### src/rtl/mips_cpu_mem_arb_pkg.sv
// Shared types for the CPU memory-port arbiter.
//   arb_state_t : arbiter FSM states
//   grant_t     : which requester owns the memory port
//   BE_ALL      : byteenable used for instruction fetches
package mips_cpu_mem_arb_pkg;

  typedef enum logic [1:0] {
    IDLE    = 2'd0,
    ISSUE   = 2'd1,
    RD_WAIT = 2'd2,
    ACK     = 2'd3
  } arb_state_t;

  typedef enum logic {
    GNT_INSTR = 1'b0,
    GNT_DATA  = 1'b1
  } grant_t;

  localparam logic [3:0] BE_ALL = 4'b1111;

endpackage

### src/rtl/mips_cpu_mem_arbiter_if.sv
// Bus bundle between the CPU core ports, the arbiter and the Avalon-MM RAM port.
//   i_*   : instruction fetch req/ack port (read-only)
//   d_*   : data req/ack port (read/write, byteenable)
//   avm_* : Avalon-MM master port towards RAM (read latency 1)
// Modports: slave = arbiter view, master = CPU core + memory view.
interface mips_cpu_mem_arbiter_if #(
  parameter int ADDR_W = 32,
  parameter int DATA_W = 32
);
  localparam int BE_W = DATA_W / 8;

  logic              i_req;
  logic [ADDR_W-1:0] i_addr;
  logic              i_ack;
  logic [DATA_W-1:0] i_rdata;

  logic              d_req;
  logic              d_we;
  logic [ADDR_W-1:0] d_addr;
  logic [DATA_W-1:0] d_wdata;
  logic [BE_W-1:0]   d_be;
  logic              d_ack;
  logic [DATA_W-1:0] d_rdata;

  logic [ADDR_W-1:0] avm_address;
  logic              avm_read;
  logic              avm_write;
  logic [DATA_W-1:0] avm_writedata;
  logic [BE_W-1:0]   avm_byteenable;
  logic              avm_waitrequest;
  logic [DATA_W-1:0] avm_readdata;

  modport slave (
    input  i_req, i_addr,
    output i_ack, i_rdata,
    input  d_req, d_we, d_addr, d_wdata, d_be,
    output d_ack, d_rdata,
    output avm_address, avm_read, avm_write, avm_writedata, avm_byteenable,
    input  avm_waitrequest, avm_readdata
  );

  modport master (
    output i_req, i_addr,
    input  i_ack, i_rdata,
    output d_req, d_we, d_addr, d_wdata, d_be,
    input  d_ack, d_rdata,
    input  avm_address, avm_read, avm_write, avm_writedata, avm_byteenable,
    output avm_waitrequest, avm_readdata
  );
endinterface

### src/rtl/mips_cpu_mem_arb_pick.sv
// Combinational winner select for the memory-port arbiter.
// Build option: MIPS_CPU_MEM_ARB_RR_EN
//   defined   : round-robin, a tie goes to the requester that was not granted last
//   undefined : fixed priority, data beats instruction on a tie
// Ports:
//   i_ireq  : instruction request
//   i_dreq  : data request
//   i_last  : requester granted most recently
//   o_any   : at least one request pending
//   o_gnt   : winning requester (valid when o_any)
module mips_cpu_mem_arb_pick
  import mips_cpu_mem_arb_pkg::*;
(
  input  logic   i_ireq,
  input  logic   i_dreq,
  input  grant_t i_last,
  output logic   o_any,
  output grant_t o_gnt
);

`ifndef MIPS_CPU_MEM_ARB_RR_EN
  // last-grant only matters for round-robin
  logic w_last_unused;
  assign w_last_unused = i_last;
`endif

  always_comb begin
    o_any = i_ireq | i_dreq;
    o_gnt = GNT_INSTR;
    if (i_ireq && i_dreq) begin
`ifdef MIPS_CPU_MEM_ARB_RR_EN
      o_gnt = (i_last == GNT_INSTR) ? GNT_DATA : GNT_INSTR;
`else
      o_gnt = GNT_DATA;
`endif
    end else if (i_dreq) begin
      o_gnt = GNT_DATA;
    end
  end

endmodule

### src/rtl/mips_cpu_mem_arbiter.sv
// Shares one Avalon-MM memory port between the CPU fetch and data ports.
// One transaction outstanding; the winner's command is latched in IDLE, so
// requester changes while granted have no effect.
// Build option: MIPS_CPU_MEM_ARB_RR_EN selects round-robin arbitration
// (see mips_cpu_mem_arb_pick); default is data-over-instruction priority.
// Ports:
//   clk   : clock, rising edge
//   reset : asynchronous active-high reset
//   bus   : slave modport of mips_cpu_mem_arbiter_if (i_*, d_*, avm_*)
// Latency without stall: write ack 2 cycles, read ack 3 cycles after req is
// sampled; each waitrequest cycle adds one.
module mips_cpu_mem_arbiter
  import mips_cpu_mem_arb_pkg::*;
#(
  parameter int ADDR_W = 32,
  parameter int DATA_W = 32
) (
  input  logic                   clk,
  input  logic                   reset,
  mips_cpu_mem_arbiter_if.slave  bus
);

  localparam int BE_W = DATA_W / 8;

  arb_state_t        r_state;
  grant_t            r_gnt;
  grant_t            r_last;
  logic              r_we;
  logic [ADDR_W-1:0] r_addr;
  logic [DATA_W-1:0] r_wdata;
  logic [BE_W-1:0]   r_be;
  logic [DATA_W-1:0] r_irdata;
  logic [DATA_W-1:0] r_drdata;

  logic              w_any;
  grant_t            w_pick;
  logic              w_issue;

  mips_cpu_mem_arb_pick u_pick (
    .i_ireq (bus.i_req),
    .i_dreq (bus.d_req),
    .i_last (r_last),
    .o_any  (w_any),
    .o_gnt  (w_pick)
  );

  always_ff @(posedge clk or posedge reset) begin
    if (reset) begin
      r_state  <= IDLE;
      r_gnt    <= GNT_INSTR;
      r_last   <= GNT_INSTR;
      r_we     <= 1'b0;
      r_addr   <= '0;
      r_wdata  <= '0;
      r_be     <= '0;
      r_irdata <= '0;
      r_drdata <= '0;
    end else begin
      case (r_state)
        IDLE: begin
          if (w_any) begin
            r_gnt   <= w_pick;
            r_state <= ISSUE;
            if (w_pick == GNT_DATA) begin
              r_we    <= bus.d_we;
              r_addr  <= bus.d_addr;
              r_wdata <= bus.d_wdata;
              r_be    <= bus.d_be;
            end else begin
              r_we    <= 1'b0;
              r_addr  <= bus.i_addr;
              r_wdata <= '0;
              r_be    <= {(BE_W/4){BE_ALL}};
            end
          end
        end
        ISSUE: begin
          if (!bus.avm_waitrequest)
            r_state <= r_we ? ACK : RD_WAIT;
        end
        RD_WAIT: begin
          // readdata valid exactly one cycle after the read was accepted
          if (r_gnt == GNT_DATA) r_drdata <= bus.avm_readdata;
          else                   r_irdata <= bus.avm_readdata;
          r_state <= ACK;
        end
        ACK: begin
          r_last  <= r_gnt;
          r_state <= IDLE;
        end
        default: r_state <= IDLE;
      endcase
    end
  end

  // strobes are decoded from state so an async reset drops them immediately
  assign w_issue            = (r_state == ISSUE);
  assign bus.avm_read       = w_issue & ~r_we;
  assign bus.avm_write      = w_issue &  r_we;
  assign bus.avm_address    = r_addr;
  assign bus.avm_writedata  = r_wdata;
  assign bus.avm_byteenable = r_be;

  assign bus.i_ack   = (r_state == ACK) && (r_gnt == GNT_INSTR);
  assign bus.d_ack   = (r_state == ACK) && (r_gnt == GNT_DATA);
  assign bus.i_rdata = r_irdata;
  assign bus.d_rdata = r_drdata;

endmodule

### src/flat_wrapper.sv
// flat-port wrapper written by rule: the top's interface ports become plain ports
module mips_cpu_mem_arbiter_flat import mips_cpu_mem_arb_pkg::*;
#(
  parameter int ADDR_W = 32,
  parameter int DATA_W = 32
)
  (clk, reset, bus_i_req, bus_i_addr, bus_i_ack, bus_i_rdata, bus_d_req, bus_d_we, bus_d_addr, bus_d_wdata, bus_d_be, bus_d_ack, bus_d_rdata, bus_avm_address, bus_avm_read, bus_avm_write, bus_avm_writedata, bus_avm_byteenable, bus_avm_waitrequest, bus_avm_readdata);
  mips_cpu_mem_arbiter_if #(.ADDR_W(ADDR_W), .DATA_W(DATA_W)) bus_i ();
  input  logic clk;
  input  logic reset;
  input wire logic [$bits(bus_i.i_req)-1:0] bus_i_req;
  input wire logic [$bits(bus_i.i_addr)-1:0] bus_i_addr;
  output wire logic [$bits(bus_i.i_ack)-1:0] bus_i_ack;
  output wire logic [$bits(bus_i.i_rdata)-1:0] bus_i_rdata;
  input wire logic [$bits(bus_i.d_req)-1:0] bus_d_req;
  input wire logic [$bits(bus_i.d_we)-1:0] bus_d_we;
  input wire logic [$bits(bus_i.d_addr)-1:0] bus_d_addr;
  input wire logic [$bits(bus_i.d_wdata)-1:0] bus_d_wdata;
  input wire logic [$bits(bus_i.d_be)-1:0] bus_d_be;
  output wire logic [$bits(bus_i.d_ack)-1:0] bus_d_ack;
  output wire logic [$bits(bus_i.d_rdata)-1:0] bus_d_rdata;
  output wire logic [$bits(bus_i.avm_address)-1:0] bus_avm_address;
  output wire logic [$bits(bus_i.avm_read)-1:0] bus_avm_read;
  output wire logic [$bits(bus_i.avm_write)-1:0] bus_avm_write;
  output wire logic [$bits(bus_i.avm_writedata)-1:0] bus_avm_writedata;
  output wire logic [$bits(bus_i.avm_byteenable)-1:0] bus_avm_byteenable;
  input wire logic [$bits(bus_i.avm_waitrequest)-1:0] bus_avm_waitrequest;
  input wire logic [$bits(bus_i.avm_readdata)-1:0] bus_avm_readdata;
  assign bus_i.i_req = bus_i_req;
  assign bus_i.i_addr = bus_i_addr;
  assign bus_i_ack = bus_i.i_ack;
  assign bus_i_rdata = bus_i.i_rdata;
  assign bus_i.d_req = bus_d_req;
  assign bus_i.d_we = bus_d_we;
  assign bus_i.d_addr = bus_d_addr;
  assign bus_i.d_wdata = bus_d_wdata;
  assign bus_i.d_be = bus_d_be;
  assign bus_d_ack = bus_i.d_ack;
  assign bus_d_rdata = bus_i.d_rdata;
  assign bus_avm_address = bus_i.avm_address;
  assign bus_avm_read = bus_i.avm_read;
  assign bus_avm_write = bus_i.avm_write;
  assign bus_avm_writedata = bus_i.avm_writedata;
  assign bus_avm_byteenable = bus_i.avm_byteenable;
  assign bus_i.avm_waitrequest = bus_avm_waitrequest;
  assign bus_i.avm_readdata = bus_avm_readdata;
  mips_cpu_mem_arbiter #(.ADDR_W(ADDR_W), .DATA_W(DATA_W)) u_core (.clk(clk), .reset(reset), .bus(bus_i));
endmodule
### config.mk
export PLATFORM = asap7
export DESIGN_NAME = mips_cpu_mem_arbiter_flat
export DESIGN_NICKNAME = d
export VERILOG_FILES = /design/src/rtl/mips_cpu_mem_arb_pkg.sv /design/src/rtl/mips_cpu_mem_arbiter_if.sv /design/src/rtl/mips_cpu_mem_arb_pick.sv /design/src/rtl/mips_cpu_mem_arbiter.sv /design/src/flat_wrapper.sv
export SDC_FILE = /design/constraint.sdc
export NUM_CORES = 1
export LEC_CHECK = 0
export BUFFER_PORTS_ARGS = -buffer_cell BUFx2_ASAP7_75t_R
export CELL_PAD_IN_SITES_DETAIL_PLACEMENT = 0
export CELL_PAD_IN_SITES_GLOBAL_PLACEMENT = 2
export CORE_UTILIZATION = 34
export CORNER = BC
export DETAILED_ROUTE_END_ITERATION = 16
export PLACE_DENSITY_LB_ADDON = 0.1
export SLEW_MARGIN = 0
export SYNTH_ARGS = -nofsm -noshare
export SYNTH_HDL_FRONTEND = slang
export SYNTH_SLANG_ARGS = --single-unit
### constraint.sdc
# times in ps, capacitances in fF
create_clock -name clk -period 568 [get_ports clk]
set_input_delay 28.4 -clock clk [delete_from_list [all_inputs] [get_ports clk]]
set_output_delay 28.4 -clock clk [all_outputs]
set_load 1 [all_outputs]
==> Word level (Yosys, flattened, before mapping) <==
Index checks and enable logic that the tools add are counted.
{ "word_totals": {"reg_bits": 136, "input_bits": 138, "out_inout_bits": 136, "wordCells": 36} }
{ "classes": {"eq_ne": 5, "muxes": 10, "n_bitwise": 5, "reduce_logical": 8} }
{ "ops": {"columns": ["operator", "n"], "rows": [
  ["$mux W32", 2],
  ["$pmux W2 S4", 1],
  ["$reduce_and A2 Y1", 4],
  ["$eq A2 B2 Y1 const B", 2],
  ["$mux W1", 4],
  ["$mux W2", 2],
  ["$mux W4", 1],
  ["$ne A2 B2 Y1 const B", 2],
  ["$logic_and A1 B1 Y1", 3],
  ["$and A1 B1 Y1", 2],
  ["$eq A2 B1 Y1 const B", 1],
  ["$logic_not A2 Y1", 1],
  ["$not A1 Y1", 2],
  ["$or A1 B1 Y1", 1]
]} }

==> Logic depth before layout (Yosys ltp) <==
Gate-level depths: netlist (run 1).
{ "logic_depth": {"word_depth": 3, "depth_mapped": 6} }

==> Hierarchy <==
From an unflattened synthesis (run 1), not the netlist that was laid out.
{ "unflattened": {"hier_cells": 714, "area_unflattened_um2": 97.773} }
{ "modules_own_cells": {"columns": ["mod", "n_inst", "cells_each", "area_per_inst_um2", "seq_area_each_um2"], "rows": [
  ["mips_cpu_mem_arbiter", 1, 712, 97.526, 51.934],
  ["mips_cpu_mem_arb_pick", 1, 2, 0.248, 0.000]
]} }

==> Least setup slack after synthesis (run 1) <==
Ideal clock, no wire load.
{ "synth_path": {"path_type": "flip-flop to flip-flop", "startpoint": "register u_core.r_state[1]", "endpoint": "register u_core.r_addr[0] (netlist: u_core.bus.avm_address[0])", "setup_time_ps": 15.1, "arrival_time_ps": 145.4, "required_ps": 552.9, "path_slack_ps": 407.5, "stages_incl_launch_ff": 5, "n_path_buf": 1, "synth_period_minus_slack_ps": 160.5, "cell_sequence": "DFFASRHQNx1 -> OA211x2 -> BUFx2 -> OA211x2 -> AOI21x1"} }
{ "synth_via": {"elab_chain_len": 2} }
{ "synth_lines": {"columns": ["element", "line_no", "rtl"], "rows": [
  ["start: declaration", "mips_cpu_mem_arbiter.sv:25", "arb_state_t r_state;"],
  ["start signal: assignment", "mips_cpu_mem_arbiter.sv:79", "r_state <= r_we ? ACK : RD_WAIT;"],
  ["$logic_not A2 Y1", "mips_cpu_mem_arbiter.sv:59", "case (r_state)"],
  ["$reduce_and A2 Y1 (no source line)", null, null],
  ["end signal: assignment", "mips_cpu_mem_arbiter.sv:66", "r_addr <= bus.d_addr;"],
  ["end signal: assignment", "mips_cpu_mem_arbiter.sv:71", "r_addr <= bus.i_addr;"],
  ["end: declaration", "mips_cpu_mem_arbiter.sv:29", "logic [ADDR_W-1:0] r_addr;"]
]} }
No other way between the ends.
A chain may end at the register's enable or synchronous reset.

==> Final worst setup path (run 1) <==
{ "layout_path": {"startpoint": "register u_core.r_state[1]", "endpoint": "register u_core.r_wdata[29] (netlist: u_core.bus.avm_writedata[29])"} }
{ "layout_via": {"elab_chain_len": 2} }
{ "layout_lines": {"columns": ["element", "line_no", "rtl"], "rows": [
  ["$logic_not A2 Y1", "mips_cpu_mem_arbiter.sv:59", null],
  ["$reduce_and A2 Y1 (no source line)", null, null],
  ["end signal: assignment", "mips_cpu_mem_arbiter.sv:67", "r_wdata <= bus.d_wdata;"],
  ["end: declaration", "mips_cpu_mem_arbiter.sv:30", "logic [DATA_W-1:0] r_wdata;"]
]} }
No other way between the ends.

==> impl_metrics.toml, run 1 <==
[outcome]
outcome = "finished, final reports clean"

[sta]
rsz0062_at_grt = "false"
slew_headroom = 0.125
layout_min_cycle_time_ps = 334
setup_violations = 0
max_freq_ghz = 2.99
drv_slew = 0
tns_ps = 0
clock-skew-final_ps = 3.83
holdWs_ps = 2.03
fin_crit_sh = 0.589
worst_slew_pin_slew_ps = 280
finalHoldViolCount = 0

[worst_setup_path]
arrival_ps = 389
critPathRequiredTime_ps = 623
worstSetupStartpointType = "flip-flop"
crit_type = "flip-flop to flip-flop"
end_kind = "flip-flop"
cp_max_fo = 70

[clock_tree]
cts_buffer_depth = 2
cts_setup_buffers = 0
htree_levels = 4
worstSkewPairLatency_ps = 63
clock_sinks = 136
clockRootBuffer = "BUFx4"
path_clk_slew_ps = 16
cts_tree = "built"
cts_made_buffers = 17

[floorplanning]
fp.dieW_um = 18.7
io_pins = 274
core_um2 = 274
die_h_um = 18.7
die-area_um2 = 349
initial_core_util = 0.345
num_rows = 61

[grt]
grt_pass1_vias = 7918
grt.overflow.total = 0
grt_pass1_wl_mm = 4.04
globalRouteTotalUtil = 0.0913
grt_max_degree = 85

[cells_and_area]
final_cell_mix = "BUFx2 (450), INVx1 (204), DFFASRHQNx1 (136), TIEHIx1 (136), AOI21x1 (64)"
drive_gt1_frac = 0.448
antenna_cells = 0
final_nets = 1367
stdcell_count = 1364
finish.utilization = 0.508
synthToLayoutAreaGrowth_pct = 47.0
final_common_cell = "BUFx2"

[routing]
drt_wl_total_mm = 2.60
drtPass1Iterations = 3
route.detailed.drc = 0
vias = 8235
drt_iter0_drc = 152
ant_nets = 0
via_per_inst = 6.04
wl_per_cell_um = 1.91

[worst_hold_path]
hold_path_class = "input pin to flip-flop"

[yosys]
ys_ff_latch = 136
synthXorXnorAreaFrac = 0
yosysSeqAreaShare = 0.545
synth_area_per_cell_um2 = 0.140
synth_compound_area_frac = 0.206
yosysUniqueCellTypes = 21
synth-simple-area-share = 0.109
synthesis.instances = 674
synth_comb_area_leader = "compound AO/OA/AOI/OAI gates"
yosysWarnings = 1
synthesis.area_um2 = 94.6
synth_adder_area_share = 0

[placed_design]
port_buffers = 273
place_congestion = 0.536
dp_hpwl_mm = 1.76
dp_cells = 1155

[job]
maxCapViolations = 0

[power_and_ir_drop]
power_w = 0.00192
worst_ir_drop_vdd_uv = 5360
cellPowerDensity_nw_per_um2 = 13800
power_leakage_nw = 65.1
==> worst paths after layout <==
kind | from | endpoint | slack [ps] | cells after the start
max in group asynchronous | reset | u_core.bus.avm_writedata[1] | 433 | 4
setup / recovery | u_core.r_state[1] | u_core.bus.avm_writedata[29] | 234 | 4
setup reg to reg | u_core.r_state[1] | u_core.bus.avm_writedata[29] | 234 | 4
hold / removal | bus_d_wdata[21] | u_core.bus.avm_writedata[21] | 2 | 4
hold reg to reg | u_core.bus.avm_byteenable[1] | u_core.bus.avm_byteenable[1] | 39 | 1
min in group asynchronous | reset | u_core.bus.avm_address[18] | 9 | 3
==> through the flow <==
step | setup slack [ps] | instance area [um2]
after floorplan | 286 | 101
after global placement | 239 | 120
after detailed placement | 236 | 120
after CTS | 238 | 139
after global routing | 222 | 139
final | 234 | 139
==> worst max-delay path: stages, from the launching register on <==
cell and delay (ps):
DFFASRHQNx1 39, BUFx3 41, INVx2 57, OR3x2 120, AO32x1 54
==> state kept, by name (all words and copies together), names as in the netlist <==
name,flops
u_core.r_state,2
u_core.bus.avm_address,32
u_core.bus.i_rdata,32
u_core.bus.d_rdata,32
u_core.bus.avm_writedata,32
u_core.bus.avm_byteenable,4
u_core.r_gnt,1
u_core.r_we,1
==> synthesized netlist by cell type <==
master | n | area (um2)
AO21x1 | 1 | 0.0875
AOI21x1 | 64 | 7.46
OAI21x1 | 2 | 0.233
OA21x2 | 32 | 3.27
NAND2x1 | 32 | 2.80
OR3x1 | 4 | 0.350
OR4x1 | 32 | 3.27
OA211x2 | 33 | 3.85
BUFx3 | 7 | 0.612
AND4x1 | 32 | 3.27
TIEHIx1 | 1 | 0.0437
AND3x1 | 5 | 0.437
INVx1 | 205 | 8.97
BUFx2 | 45 | 3.28
NOR2x2 | 1 | 0.146
AOI22x1 | 5 | 0.729
DFFASRHQNx1 | 136 | 51.6
INVx2 | 1 | 0.0583
AND2x2 | 1 | 0.0875
BUFx6f | 2 | 0.292
AO32x1 | 33 | 3.85
==> cell families (layout without fill, tap and decap cells) <==
| logic type | count (synthesis) | after routing |
|---|---|---|
| AOI/OAI and AO/OA | 170 | 170 |
| buffers and inverters | 260 | 693 |
| DFF | 136 | 136 |
| other | 1 | 136 |
| and+or+nand+nor | 107 | 107 |
==> timing repair <==
item                                    4_1_cts  5_1_grt
endpoints found under the setup margin        0        0
resized for setup                             0        0
hold endpoints to repair                    107       16
hold buffers                                173        4
==> power by group <==
part	switching [W]	internal (W)
Sequential	0.0000937	0.000618
Combinational	0.000426	0.000402
Clock	0.000172	0.000203
==> layer usage <==
metal,global-route usage,wire (um),vias up,share of wire
M7,0,0,-,0
M6,0,0,0,0
M5,0.0352,150,0,0.058
M4,0.0382,257,164,0.099
M3,0.173,1170,511,0.45
M2,0.207,1020,4403,0.39
M1,-,-,3157,-
==> layout make-up <==
| type | count | area [um2] |
|---|---|---|
| Clock buffer | 19 | 3.78 |
| Clock inverter | 13 | 2.16 |
| Fill cell | 1630 | 135 |
| Inverter | 206 | 9.05 |
| Multi-Input combinational cell | 277 | 29.8 |
| Sequential cell | 136 | 51.6 |
| Tap cell | 122 | 3.56 |
| Tie cell | 136 | 5.95 |
| Timing Repair Buffer | 455 | 33.2 |
Note: power is estimated with default switching activity, not from simulation.
==> run 2: changes to the inputs <==
--- a/config.mk
+++ b/config.mk
@@ -5,10 +5,11 @@
 export SDC_FILE = /design/constraint.sdc
 export NUM_CORES = 1
 export LEC_CHECK = 0
+export ABC_AREA = 1
 export BUFFER_PORTS_ARGS = -buffer_cell BUFx2_ASAP7_75t_R
 export CELL_PAD_IN_SITES_DETAIL_PLACEMENT = 0
 export CELL_PAD_IN_SITES_GLOBAL_PLACEMENT = 2
-export CORE_UTILIZATION = 34
+export CORE_UTILIZATION = 30
 export CORNER = BC
 export DETAILED_ROUTE_END_ITERATION = 16
 export PLACE_DENSITY_LB_ADDON = 0.1
==> constraint.sdc (replaced) <==
# times in ps, capacitances in fF
create_clock -name clk -period 280 [get_ports clk]
set_input_delay 14 -clock clk [delete_from_list [all_inputs] [get_ports clk]]
set_output_delay 14 -clock clk [all_outputs]
set_load 1 [all_outputs]
==> impl_metrics.toml, run 2 <==
[outcome]
outcome = "finished, final reports clean"

[yosys]
yosysWarnings = 1
synthesis.area_um2 = 116
synthTopCellsByCount = "INVx1 (201), OAI21x1 (197), DFFASRHQNx1 (136), NOR2x1 (73), NAND2x1 (65)"
async_flop_share = 1.00
yosys.area.top_type = "DFFASRHQNx1"
synth_top_flop_cell = "DFFASRHQNx1"
synthesis.instances = 846
synth_area_per_cell_um2 = 0.137
yosysSeqAreaShare = 0.446
yosysUniqueCellTypes = 18
ys_ff_latch = 136
yosysMostFrequentCell = "INVx1"
synth.area.top_cells = "DFFASRHQNx1 (45%), OAI21x1 (20%), NAND3x1 (8.9%), INVx1 (7.6%), NOR2x1 (5.5%)"
synth_top_area_share = 0.446

[worst_setup_path]
critPathRequiredTime_ps = 337
worstSetupStartpointType = "flip-flop"
arrival_ps = 302
cp_max_fo = 66
rrSetupSlack_ps = 35
end_kind = "flip-flop"
crit_type = "flip-flop to flip-flop"

[sta]
slew_headroom = 0.125
worst_slew_pin_slew_ps = 280
drv_slew = 0
rsz0062_at_grt = "false"
tns_ps = 0
fin_crit_sh = 0.874
layout_min_cycle_time_ps = 245
finalHoldViolCount = 0
setup_violations = 0
clock-skew-final_ps = 3.01
max_freq_ghz = 4.09

[placed_design]
port_buffers = 273
dp_hpwl_mm = 2.14
place_area_um2 = 144
place_congestion = 0.535

[floorplanning]
io_pins = 274
initial_core_util = 0.304
core_um2 = 380
die-area_um2 = 467
num_rows = 72
die_h_um = 21.6
fp.dieW_um = 21.6

[routing]
m4_length_um = 292
drt_wl_total_mm = 3.12
wl_per_cell_um = 1.67
wl_m2_mm = 1.15
drt_iter0_drc = 122
via_per_inst = 5.46
vias = 10200
drtPass1Iterations = 4
route.detailed.drc = 0
wl_m3_mm = 1.51
ant_nets = 0

[power_and_ir_drop]
worst_ir_drop_vdd_uv = 7680
power_leakage_nw = 90.6
cellPowerDensity_nw_per_um2 = 26200

[worst_hold_path]
hold_path_class = "input pin to flip-flop"

[clock_tree]
htree_levels = 4
cts_tree = "built"
hold_buffers = 283
path_clk_slew_ps = 11
cts_setup_buffers = 0
clock_sinks = 136
cts_buffer_depth = 2
cts_resized = 0
cts_made_buffers = 17
clockRootBuffer = "BUFx4"
worstSkewPairLatency_ps = 62

[cells_and_area]
multi_input_comb_area_um2 = 50.2
finalInstanceArea_um2 = 184
antenna_cells = 0
drive_gt1_frac = 0.489
finish.utilization = 0.483
area.sequential_um2 = 51.6
final_nets = 1854
final_cell_mix = "BUFx2 (755), INVx1 (200), OAI21x1 (197)"
final_common_cell = "BUFx2"
synthToLayoutAreaGrowth_pct = 59.1
fill_cells = 2210

[grt]
globalRouteTotalUtil = 0.0806
grt.overflow.total = 0
grt_pass1_wl_mm = 4.71
grt_pass1_vias = 9341
grt_max_degree = 67

[job]
maxCapViolations = 0
==> run 2: layout make-up <==
class,instances,share of cell area
repair buffers,772,0.312
flip-flops and latches,136,0.281
multi-input cells,447,0.273
inverters,206,0.0498
tie cells,136,0.0324
clock buffers,29,0.0286
well taps,144,0.0229
==> run 2: layer usage <==
layer	up-vias	share of wire	GRT usage
M1	4161	-	-
M2	5444	0.37	0.165
M3	436	0.48	0.160
M4	161	0.094	0.0413
M5	0	0.053	0.0302
M6	0	0	0
M7	-	0	0
==> run 2: worst max-delay path, cell delays in order (launching register included) <==
cell and delay (ps):
DFFASRHQNx1 50, BUFx6f 31, NAND3x1 47, BUFx2 21, NAND2x1 6
==> run 2: logic make-up after synthesis <==
| logic type | Yosys count | synth area share |
|---|---|---|
| AND/OR/NAND/NOR | 245 | 0.230 |
| other | 1 | 0.000379 |
| AO/OA/AOI/OAI | 202 | 0.204 |
| buffers and inverters | 262 | 0.119 |
| flip-flops | 136 | 0.446 |
==> run 2: power by group <==
| part | internal [W] | total (W) | switching [W] |
|---|---|---|---|
| Combinational | 0.00111 | 0.00268 | 0.00157 |
| Sequential | 0.00122 | 0.00134 | 0.000115 |
| Clock | 0.000511 | 0.000795 | 0.000284 |
| Total | 0.00284 | 0.00481 | 0.00197 |
==> run 2: final timing paths <==
check | startpoint | end | cells after the start
max | u_core.r_gnt | u_core.bus.i_rdata[4] | 4
min | bus_i_req | u_core.r_gnt | 4
max reg2reg | u_core.r_gnt | u_core.bus.i_rdata[4] | 4
min reg2reg | u_core.bus.d_rdata[11] | u_core.bus.d_rdata[11] | 3
max in group asynchronous | reset | u_core.bus.avm_writedata[8] | 6
min in group asynchronous | reset | u_core.bus.i_rdata[4] | 5
==> run 2: per-stage QoR <==
stage                     hold slack, ps  instances  total power, W  worst slack, ps
after global routing                1.32       1870         0.00503             53.3
after CTS                          -30.5       1676         0.00471             56.9
after detailed placement            25.0       1364         0.00371             75.5
after global placement              25.2       1364         0.00370             78.2
final                               2.90       1870         0.00481             35.3
after floorplan                     9.22        981         0.00309             12.4
==> run 3: changes to the inputs <==
--- a/config.mk
+++ b/config.mk
@@ -9,7 +9,8 @@
 export BUFFER_PORTS_ARGS = -buffer_cell BUFx2_ASAP7_75t_R
 export CELL_PAD_IN_SITES_DETAIL_PLACEMENT = 0
 export CELL_PAD_IN_SITES_GLOBAL_PLACEMENT = 2
-export CORE_UTILIZATION = 30
+export CORE_ASPECT_RATIO = 0.6
+export CORE_UTILIZATION = 34
 export CORNER = BC
 export DETAILED_ROUTE_END_ITERATION = 16
 export PLACE_DENSITY_LB_ADDON = 0.1
==> constraint.sdc (replaced) <==
# times in ps, capacitances in fF
create_clock -name clk -period 270 [get_ports clk]
set_input_delay 13.5 -clock clk [delete_from_list [all_inputs] [get_ports clk]]
set_output_delay 13.5 -clock clk [all_outputs]
set_load 1 [all_outputs]
==> impl_metrics.toml, run 3 (synthesis results as in run 2) <==
[sta]
tns_ps = 0
holdWs_ps = 1.18
max_freq_ghz = 4.42
layout_min_cycle_time_ps = 226
worst_slew_pin_slew_ps = 188
finalHoldViolCount = 0
setup_violations = 0
slew_headroom = 0.411
clock-skew-final_ps = 5.01
fin_crit_sh = 0.838
drv_slew = 0
rsz0062_at_grt = "false"

[worst_setup_path]
cp_max_fo = 39
critPathRequiredTime_ps = 313
crit_type = "flip-flop to flip-flop"
end_kind = "flip-flop"
arrival_ps = 270
worstSetupStartpointType = "flip-flop"

[cells_and_area]
drive_gt1_frac = 0.476
fill_cells = 2000
final_common_cell = "BUFx2"
area.sequential_um2 = 51.6
final_nets = 1807
antenna_cells = 0
final_cell_mix = "BUFx2 (706), INVx1 (200), OAI21x1 (197)"
multi_input_comb_area_um2 = 50.2
synthToLayoutAreaGrowth_pct = 56.9

[clock_tree]
path_clk_slew_ps = 12
cts_tree = "built"
worstSkewPairLatency_ps = 59
cts_resized = 0
cts_buffer_depth = 2
clockRootBuffer = "BUFx8"
cts_setup_buffers = 0
cts_made_buffers = 17
hold_buffers = 272
clock_sinks = 136
htree_levels = 4

[routing]
via_per_inst = 5.72
drt_iter0_drc = 130
route.detailed.drc = 0
ant_nets = 0
drtPass1Iterations = 4
vias = 10200
wl_per_cell_um = 1.70
drt_wl_total_mm = 3.04

[power_and_ir_drop]
intPower_w = 0.00307
power_leakage_nw = 90.1
p_sw_w = 0.00215
clkPwrFrac = 0.205
p_sw_frac = 0.411
worst_ir_drop_vdd_uv = 10900
cellPowerDensity_nw_per_um2 = 28800
p_seq_frac = 0.267
p_comb_frac = 0.528

[floorplanning]
num_rows = 52
initial_core_util = 0.346
fp.dieW_um = 25.8
die-area_um2 = 420
io_pins = 274
die_h_um = 16.3
core_um2 = 334

[placed_design]
place_congestion = 0.549
port_buffers = 273
dp_hpwl_mm = 2.07

[worst_hold_path]
hold_path_class = "input pin to flip-flop"

[outcome]
outcome = "finished, final reports clean"

[grt]
grt_pass1_vias = 9314
grt.overflow.total = 0
globalRouteTotalUtil = 0.0875
grt_max_degree = 67
grt_pass1_wl_mm = 4.66

[job]
maxCapViolations = 0
run 3: cell count changes in the layout (fill, tap and decap cells not counted), sizes merged:
cell     before  now
BUF         801  747
INV         206  214
CKINVDC       0    2
run 3: cell type report:
cell class                      count  area share
Timing Repair Buffer              725       0.296
Sequential cell                   136       0.284
Multi-Input combinational cell    447       0.277
Inverter                          206      0.0505
Clock buffer                       22      0.0342
Tie cell                          136      0.0328
Tap cell                          104      0.0167
Clock inverter                     10     0.00772
run 3: final timing paths:
check                                            start                           end  slack [ps]  cells after the start
max in group asynchronous                        reset    u_core.bus.avm_address[27]         213                      6
min in group asynchronous                        reset        u_core.bus.i_rdata[27]           9                      6
worst min-delay path                    bus_d_addr[19]    u_core.bus.avm_address[19]           1                      6
worst max register to register       u_core.r_state[0]  u_core.bus.avm_byteenable[1]          44                      5
worst max-delay path                 u_core.r_state[0]  u_core.bus.avm_byteenable[1]          44                      5
worst min register to register  u_core.bus.i_rdata[31]        u_core.bus.i_rdata[31]          45                      3
run 3: critical path: stages (launching register included):
cell and delay (ps):
DFFASRHQNx1 66, NAND2x2 24, BUFx3 54, NOR3x1 20, BUFx2 19, NOR2x1 7
run 3: metal layers:
layer,routed length [um],vias up,GRT usage
M7,0,-,0
M3,1480,508,0.174
M5,196,0,0.0358
M1,-,4070,-
M2,1130,5424,0.185
M4,237,219,0.0348
M6,0,0,0
run 3: power groups by stage:
stage | Clock, W | Sequential [W] | Combinational (W)
detailed placement | 0 | 0.00141 | 0.00241
CTS | 0.00108 | 0.00139 | 0.00263
global route | 0.00111 | 0.00141 | 0.00291
finish | 0.00107 | 0.00139 | 0.00276
global placement | 0 | 0.00140 | 0.00241
floorplan | 0 | 0.00139 | 0.00182
run 3: stage by stage:
| stage | instance area (um2) | instances | worst slack [ps] | utilization | total power [W] |
|---|---|---|---|---|---|
| after global routing | 181 | 1786 | 33.9 | 0.543 | 0.00543 |
| after global placement | 142 | 1322 | 67.9 | 0.426 | 0.00381 |
| after floorplan | 121 | 981 | 2.85 | - | 0.00321 |
| after CTS | 170 | 1626 | 49.5 | 0.508 | 0.00510 |
| final | 181 | 1786 | 43.7 | 0.543 | 0.00522 |
| after detailed placement | 142 | 1322 | 63.5 | 0.426 | 0.00382 |
